$ cat src/rtl/core_pipe_exec_mdu.sv
// core_pipe_exec_mdu: iterative RV64M/RV32M multiply/divide unit for the execute stage.
// Multiply is shift-add over a 2W-bit accumulator, MUL_UNROLL bits per cycle;
// divide is radix-2 restoring, one quotient bit per cycle. Signed operands are
// reduced to magnitudes on entry and the signs are re-applied when the result is read.
// Optional build macro CORE_MDU_ZERO_BYPASS_EN: zero-operand multiplies and
// zero-operand divides skip the iterations and complete in one cycle.
module core_pipe_exec_mdu #(
  parameter int XLEN       = 64,
  parameter int MUL_UNROLL = 1
) (
  input  logic            g_clk,
  input  logic            g_resetn,
  input  logic            valid,
  input  logic            new_instr,
  input  logic            flush,
  input  logic            op_mul,
  input  logic            op_mulh,
  input  logic            op_mulhsu,
  input  logic            op_mulhu,
  input  logic            op_div,
  input  logic            op_divu,
  input  logic            op_rem,
  input  logic            op_remu,
  input  logic            word,
  input  logic [XLEN-1:0] rs1,
  input  logic [XLEN-1:0] rs2,
  output logic            ready,
  output logic [XLEN-1:0] result
);

  localparam int CW = $clog2(XLEN) + 1;

  typedef enum logic [1:0] {S_IDLE, S_MUL, S_DIV, S_DONE} state_t;
  typedef enum logic [1:0] {R_LO, R_HI, R_QUOT, R_REM} rsel_t;

  // Extends the low 32 bits of v to XLEN, sign-extending when sgn is set.
  function automatic logic [XLEN-1:0] ext32(input logic [XLEN-1:0] v, input logic sgn);
    logic [XLEN-1:0] r;
    r = v;
    for (int i = 32; i < XLEN; i++) r[i] = sgn & v[31];
    return r;
  endfunction

  state_t            state_reg, state_next;
  logic [CW-1:0]     cnt_reg, cnt_next;
  logic [2*XLEN-1:0] acc_reg, acc_next;
  logic [2*XLEN-1:0] mcand_reg, mcand_next;
  logic [XLEN-1:0]   mplier_reg, mplier_next;
  logic [XLEN-1:0]   quot_reg, quot_next;
  logic [XLEN-1:0]   rem_reg, rem_next;
  logic [XLEN-1:0]   divisor_reg, divisor_next;
  logic              word_reg, word_next;
  rsel_t             rsel_reg, rsel_next;
  logic              neg_prod_reg, neg_prod_next;
  logic              neg_quot_reg, neg_quot_next;
  logic              neg_rem_reg, neg_rem_next;

  logic              is_mulh_any, is_mul, is_div, start, word_eff, bypass;
  logic              sgn1_op, sgn2_op, a_neg, b_neg;
  logic [XLEN-1:0]   a_ext, b_ext, a_mag, b_mag;
  logic [CW-1:0]     cnt_load;
  rsel_t             rsel_load;

  logic [2*XLEN-1:0] mul_acc, mul_mc;
  logic [XLEN-1:0]   mul_mp;
  logic [XLEN:0]     rem_shift, rem_diff;
  logic              div_qbit;

  logic [2*XLEN-1:0] prod_fix;
  logic [XLEN-1:0]   quot_fix, rem_fix, res_raw;

  // Decode the op, pick the operand width and reduce signed operands to magnitudes.
  always_comb begin
    is_mulh_any = op_mulh | op_mulhsu | op_mulhu;
    is_mul      = op_mul | is_mulh_any;
    is_div      = op_div | op_divu | op_rem | op_remu;
    start       = valid & (is_mul | is_div) & ~flush;
    word_eff    = word & ~is_mulh_any;
    sgn1_op     = op_mulh | op_mulhsu | op_div | op_rem;
    sgn2_op     = op_mulh | op_div | op_rem;
    a_ext       = word_eff ? ext32(rs1, sgn1_op) : rs1;
    b_ext       = word_eff ? ext32(rs2, sgn2_op) : rs2;
    a_neg       = sgn1_op & a_ext[XLEN-1];
    b_neg       = sgn2_op & b_ext[XLEN-1];
    a_mag       = a_neg ? -a_ext : a_ext;
    b_mag       = b_neg ? -b_ext : b_ext;
    if (is_mul) cnt_load = word_eff ? CW'(32 / MUL_UNROLL) : CW'(XLEN / MUL_UNROLL);
    else        cnt_load = word_eff ? CW'(32) : CW'(XLEN);
    if (op_mul)           rsel_load = R_LO;
    else if (is_mulh_any) rsel_load = R_HI;
    else if (op_div | op_divu) rsel_load = R_QUOT;
    else                  rsel_load = R_REM;
`ifdef CORE_MDU_ZERO_BYPASS_EN
    bypass = (a_mag == '0) | (b_mag == '0);
`else
    bypass = 1'b0;
`endif
  end

  // One multiply iteration: MUL_UNROLL shift-add steps chained combinationally.
  always_comb begin
    mul_acc = acc_reg;
    mul_mc  = mcand_reg;
    mul_mp  = mplier_reg;
    for (int i = 0; i < MUL_UNROLL; i++) begin
      if (mul_mp[0]) mul_acc = mul_acc + mul_mc;
      mul_mc = mul_mc << 1;
      mul_mp = mul_mp >> 1;
    end
  end

  // One restoring divide step; the W+1-bit trial difference decides the quotient bit.
  always_comb begin
    rem_shift = {rem_reg, quot_reg[XLEN-1]};
    rem_diff  = rem_shift - {1'b0, divisor_reg};
    div_qbit  = ~rem_diff[XLEN];
  end

  // State register.
  always_ff @(posedge g_clk or negedge g_resetn) begin
    if (!g_resetn) state_reg <= S_IDLE;
    else           state_reg <= state_next;
  end

  // Next-state logic; flush overrides everything else.
  always_comb begin
    state_next = state_reg;
    case (state_reg)
      S_IDLE:  if (start) state_next = bypass ? S_DONE : (is_mul ? S_MUL : S_DIV);
      S_MUL,
      S_DIV:   if (cnt_reg == CW'(1)) state_next = S_DONE;
      S_DONE:  if (new_instr) state_next = S_IDLE;
      default: state_next = S_IDLE;
    endcase
    if (flush) state_next = S_IDLE;
  end

  // Datapath next values: load on accept, iterate while busy, hold otherwise.
  always_comb begin
    cnt_next      = cnt_reg;
    acc_next      = acc_reg;
    mcand_next    = mcand_reg;
    mplier_next   = mplier_reg;
    quot_next     = quot_reg;
    rem_next      = rem_reg;
    divisor_next  = divisor_reg;
    word_next     = word_reg;
    rsel_next     = rsel_reg;
    neg_prod_next = neg_prod_reg;
    neg_quot_next = neg_quot_reg;
    neg_rem_next  = neg_rem_reg;
    case (state_reg)
      S_IDLE: if (start) begin
        cnt_next      = cnt_load;
        acc_next      = '0;
        mcand_next    = {{XLEN{1'b0}}, a_mag};
        mplier_next   = b_mag;
        // Word dividends are left-aligned so the shift-out always starts at bit XLEN-1.
        quot_next     = word_eff ? (a_mag << (XLEN - 32)) : a_mag;
        rem_next      = '0;
        divisor_next  = b_mag;
        word_next     = word_eff;
        rsel_next     = rsel_load;
        neg_prod_next = a_neg ^ b_neg;
        neg_quot_next = (a_neg ^ b_neg) & (b_mag != '0);
        neg_rem_next  = a_neg;
`ifdef CORE_MDU_ZERO_BYPASS_EN
        // Preload what the full divide-by-zero iteration would have produced.
        if (is_div && (b_mag == '0)) begin
          quot_next = '1;
          rem_next  = a_mag;
        end
`endif
      end
      S_MUL: begin
        cnt_next    = cnt_reg - CW'(1);
        acc_next    = mul_acc;
        mcand_next  = mul_mc;
        mplier_next = mul_mp;
      end
      S_DIV: begin
        cnt_next  = cnt_reg - CW'(1);
        quot_next = {quot_reg[XLEN-2:0], div_qbit};
        rem_next  = div_qbit ? rem_diff[XLEN-1:0] : rem_shift[XLEN-1:0];
      end
      default: ;
    endcase
  end

  // Datapath registers; reset clears everything so no stale value can leak out.
  always_ff @(posedge g_clk or negedge g_resetn) begin
    if (!g_resetn) begin
      cnt_reg      <= '0;
      acc_reg      <= '0;
      mcand_reg    <= '0;
      mplier_reg   <= '0;
      quot_reg     <= '0;
      rem_reg      <= '0;
      divisor_reg  <= '0;
      word_reg     <= 1'b0;
      rsel_reg     <= R_LO;
      neg_prod_reg <= 1'b0;
      neg_quot_reg <= 1'b0;
      neg_rem_reg  <= 1'b0;
    end else begin
      cnt_reg      <= cnt_next;
      acc_reg      <= acc_next;
      mcand_reg    <= mcand_next;
      mplier_reg   <= mplier_next;
      quot_reg     <= quot_next;
      rem_reg      <= rem_next;
      divisor_reg  <= divisor_next;
      word_reg     <= word_next;
      rsel_reg     <= rsel_next;
      neg_prod_reg <= neg_prod_next;
      neg_quot_reg <= neg_quot_next;
      neg_rem_reg  <= neg_rem_next;
    end
  end

  // Outputs: sign fix-up, result select, word sign-extension, zero when not ready.
  always_comb begin
    prod_fix = neg_prod_reg ? -acc_reg : acc_reg;
    quot_fix = neg_quot_reg ? -quot_reg : quot_reg;
    rem_fix  = neg_rem_reg ? -rem_reg : rem_reg;
    case (rsel_reg)
      R_LO:    res_raw = prod_fix[XLEN-1:0];
      R_HI:    res_raw = prod_fix[2*XLEN-1:XLEN];
      R_QUOT:  res_raw = quot_fix;
      default: res_raw = rem_fix;
    endcase
    if (word_reg) res_raw = ext32(res_raw, 1'b1);
    ready  = (state_reg == S_DONE);
    result = ready ? res_raw : '0;
  end

endmodule

$ cat config.mk
export PLATFORM = asap7
export DESIGN_NAME = core_pipe_exec_mdu
export DESIGN_NICKNAME = d
export VERILOG_FILES = /design/src/rtl/core_pipe_exec_mdu.sv
export SDC_FILE = /design/constraint.sdc
export NUM_CORES = 2
export LEC_CHECK = 0
export BUFFER_PORTS_ARGS = -buffer_cell BUFx2_ASAP7_75t_R
export CAP_MARGIN = 0
export CORE_MARGIN = 1
export CORE_UTILIZATION = 67
export CORNER = TC
export CTS_CLUSTER_SIZE = 8
export DETAILED_ROUTE_END_ITERATION = 6
export PLACE_DENSITY = 0.95
export RECOVER_POWER = 100
export SYNTH_ARGS = -nofsm -noshare
export SYNTH_HDL_FRONTEND = slang
export SYNTH_SLANG_ARGS = --single-unit
$ cat constraint.sdc
# times in ps, capacitances in fF
create_clock -name g_clk -period 850 [get_ports g_clk]
set_clock_uncertainty 10 [all_clocks]
set_input_delay 85 -clock g_clk [delete_from_list [all_inputs] [get_ports g_clk]]
set_output_delay 85 -clock g_clk [all_outputs]
set_load 3 [all_outputs]
* Word level (Yosys, flattened, before mapping)
Cells that the tools add are included.
** Storage, ports and cells
- Output and inout bits :: 65
- Bits in registers :: 527
- Logic and storage cells :: 103
- Input bits :: 142
** Operators by class
- Eq/ne operators :: 11
- $add $sub $neg :: 8
- Mux-type cells :: 35
- Bitwise gates (word level) :: 23
- Reduce and logical (&&, ||, !) cells :: 13
** Operator list (number)
- two-way mux 64 bit :: 13
- two-way mux 128 bit :: 4
- case mux 128 bit (2 select lines) :: 2
- case mux 64 bit (2 select lines) :: 3
- negator 64 bit :: 4
- case mux 64 bit (3 select lines) :: 1
- adder 128 bit :: 1
- negator 128 bit :: 1
- subtractor 65 x 64 -> 65 bit :: 1
- nonzero test 64 bit :: 1
- two-way mux 2 bit :: 7
- two-way mux 7 bit :: 2
- case mux 7 bit (2 select lines) :: 1
- bitwise OR 1 bit :: 11
- bitwise AND 1 bit :: 8
- AND reduction 2 bit :: 4
- equality test 7 x 1 -> 1 bit, second input constant :: 1
- subtractor 7 x 1 -> 7 bit, second input constant :: 1
- equality test 2 bit, second input constant :: 3
- != test 3 bit, second input constant :: 2
- case mux 2 bit (3 select lines) :: 1
- AND reduction 3 bit :: 2
- nonzero test 2 bit :: 3
- equality test 2 x 1 -> 1 bit, second input constant :: 2
- 7 further kinds :: 11

* Longest topological paths before layout
- Depth after elaboration :: 10
- Depth in mapped cells :: 15
- Gate-level depth less buffers :: 14

* Worst setup path after synthesis
OpenSTA, ideal clock, no wires.
- Path type :: reg-to-output
- Start :: register acc_reg[3]
- End :: output result[48]
- Slack :: 216.6 ps
- Cell stages (with the launch flop) :: 14
- Path buffers :: 1
- Data arrival time :: 538.4 ps
- Required time :: 755.0 ps
- Path through :: DFFASRHQNx1 BUFx2 AND5x1 AND5x1 AND2x2 AND4x1 AND5x1 AND5x1 OA21x2 AND3x1 AND2x2 XNOR2x2 OA211x2 NOR2x1
** Between the ends
- Cells in the longest elaborated chain, start to end :: 5
** RTL lines
- from (decl) :: RTL line 46 : logic [2*XLEN-1:0] acc_reg, acc_next;
- from (signal assigned) :: RTL line 207 : acc_reg <= acc_next;
- negator 128 bit :: RTL line 223 : prod_fix = neg_prod_reg ? -acc_reg : acc_reg;
- two-way mux 128 bit :: RTL line 223
- case mux 64 bit (3 select lines) :: RTL line 226 : case (rsel_reg)
- two-way mux 64 bit :: RTL line 232 : if (word_reg) res_raw = ext32(res_raw, 1'b1);
- two-way mux 64 bit :: RTL line 234 : result = ready ? res_raw : '0;
- to (decl) :: RTL line 28 : output logic [XLEN-1:0] result
Every way passes these cells.

* Worst setup path in the final report
- Start :: register acc_reg[3]
- End :: output result[44]
The elaborated chain is that of the path after synthesis.

==> impl_metrics.yaml <==
run_status:
  status: "finished with violations"
  violations: "capacitance limit, slew limit"
cts:
  cts_tree: "built"
  clock_latency_ps: 116
  post_cts_resized: 0
  cts-root-buf: "BUFx8"
  cts_max_path_buffers: 3
  ctsHtreeMaxLevel: 3
  clock_sinks: 527
  numCtsBuffers: 75
  clkTransAtPathRegs_ps: 11
routing:
  dr.first_iter.drc_count: 2647
  drc_errors: 0
  wl_per_cell_um: 3.435
  vias: 72477
  viasPerCell: 9.973
  routed_wirelength_um: 24960
  drt-pass1-iter-count: 5
  detail-route-antenna-nets: 0
power:
  leakagePower_nw: 735.4
  power_mw: 6.151
  p_switching_mw: 2.844
  cellPowerDensity_mw_per_mm2: 7019
  pwr-share-seq_pct: 24.7
  p_int_mw: 3.306
  switching_share_pct: 46.24
  clkPwrFrac_pct: 15.5
  ir_drop_mv: 3.494
  power_frac_comb_pct: 59.8
floorplan:
  die_w_um: 37.31
  io_pins: 207
  start_util_pct: 67.48
  design.die.area_mm2: 0.001392
  die_y_um: 37.31
  core_mm2: 0.001238
  rows: 130
sta:
  period_share_pct: 98.51
  setup_tns_ps: 0
  fmax_mhz: 1194
  hold_violations: 0
  worstMarginPinSlew_ps: 679.0
  slew_headroom_pct: -112.2
  slew_viol_final: 788
  finalCriticalPeriod_ps: 837.4
  rsz0062_at_grt: "no"
  finalSetupViolations: 0
grt:
  grt_overflow: 0
  grt_usage_pct: 20.59
  grt_pass1_vias: 61396
  grt_max_degree: 165
  grt_first_pass_wirelength_um: 35990
synthesis:
  yosysTopAreaCell: "DFFASRHQNx1"
  synth_flop_cell: "DFFASRHQNx1"
  netlist_instances: 6578
  synth_commonest_cells: "778 x AO21x1, 527 x DFFASRHQNx1, 522 x OA21x2"
  synth_most_common_cell: "AO21x1"
  ys_types: 48
  synth_seq_cells: 527
  netlist_top_cells_area: "DFFASRHQNx1 24%, AO21x1 8.1%, XNOR2x2 7.3%"
  synth_warnings: 1
  synth-simple-area-share_pct: 22.12
  synth_comb_area_leader: "compound AO/OA/AOI/OAI gates"
  synth_xor_area_share_pct: 13.67
  synthArstFlopShare_pct: 100.0
  syn-cell-area_um2: 835.2
  syn_area_per_cell_um2: 0.1270
  ys_seq_area_share_pct: 23.92
  synth_adder_area_share_pct: 2.673
  synth_compound_area_share_pct: 31.09
  synthDominantCellAreaShare_pct: 23.92
min_path:
  hp-class: "primary input to register"
  hold_end: "rsel_reg[0]"
  worstHoldPathCells: 4
  hold_start: "op_mul"
placement:
  numPortBuffers: 206
  place.gp.congestion: 0.7411
  dp_hpwl_um: 19180
layout:
  area_growth_pct: 4.923
  drive_gt1_share_pct: 38.41
  nets: 7079
  n_antenna_cell: 0
  fin_util_pct: 70.80
  final.fill_count: 5351
setup_path:
  arrival_ps: 742
  critPathKind: "register to output port"
  r2r_end: "mcand_reg[26]"
  crit_fanout: 11
  cp-end-kind: "output port"
  critPathRequiredTime_ps: 755
  crit_start: "acc_reg[3]"
  ff2ff_path_depth: 6
  setup.worst_path.start_class: "register"
  crit-reg2reg-launch: "state_reg[0]"
  regToRegSetupSlack_ps: 95
run:
  maxCapViolCount: 1
[cell families (layout without fill, tap and decap cells)]
logic type               Yosys count  after routing
other                              1            527
XOR/XNOR                         712            712
AND/OR/NAND/NOR                 1966           1966
adder cells (fa/ha/maj)          169            169
flip-flops                       527            527
AO/OA/AOI/OAI                   2320           2321
buffers and inverters            883            719
[worst max path at each step]
stage	to	slack, ps	cells after the start
after detailed placement	result[44]	131	12
after floorplan	result[48]	217	13
after global placement	result[44]	141	12
after CTS	result[44]	9	12
after global routing	result[44]	0.9	12
final	result[44]	13	12
[final cells by class]
type                    count  area (um^2)  area share (%)
clock buffers              77        23.14           2.641
clock inverters             6        3.091          0.3527
inverters                 355        15.53           1.772
multi-input cells        5168        580.9           66.29
flip-flops and latches    527        199.8           22.80
well taps                 326        9.506           1.085
tie cells                 527        23.05           2.631
repair buffers            281        21.32           2.433
[power by group through the flow]
| stage | logic [mW] | registers [mW] | clock network (mW) |
|---|---|---|---|
| 2_1_floorplan | 3.35 | 1.15 | 0 |
| 3_3_place_gp | 3.48 | 1.48 | 0 |
| 3_5_place_dp | 3.53 | 1.49 | 0 |
| 4_1_cts | 3.55 | 1.48 | 0.947 |
| 5_1_grt | 3.73 | 1.52 | 0.977 |
| 6_report | 3.68 | 1.52 | 0.955 |
[critical path, cell delays in order, from the launching register on]
cell	delay [ps]
DFFASRHQNx1	90
AND5x1	67
AND3x1	47
AND5x1	63
AND4x1	65
AO21x1	38
OA211x2	42
OA21x2	27
XNOR2x2	36
OAI21x1	32
OA21x2	54
AND2x2	33
BUFx2	26
[through the flow]
stage	instance area (um^2)	setup WS (ps)	hold slack [ps]	instances
6_report	876.3	12.63	7.129	7267
5_1_grt	876.3	0.8941	4.239	7267
4_1_cts	877.2	9.214	0.4084	7264
3_5_place_dp	850.4	131.5	50.79	7173
3_3_place_gp	850.4	141.4	48.43	7173
2_1_floorplan	858.2	216.6	46.63	7104
[placed cells by master (no fill, tap or decap), types with 285 or more instances in the layout]
cell type    count
TIEHIx1        527
INVx1          355
OA21x2         523
AO21x1         778
XOR2x2         332
NAND2x1        304
AND3x1         285
DFFASRHQNx1    527
XNOR2x2        380
AND2x2         505
[routing by layer]
layer	global-route usage [%]	up-vias	routed length [um]
M1	-	23849	-
M6	0.05322	30	76
M3	39.22	9651	11380
M4	9.189	1377	5181
M7	1.396	-	194
M5	8.441	129	1708
M2	44.07	37441	6424
[what timing repair did]
action / in CTS / in global routing
setup endpoints to repair: 0 / 22
endpoints found under the hold margin: 58 / 0
setup buffers: 0 / 2
hold buffers: 8 / 0
(Power assumes the default switching activity.)
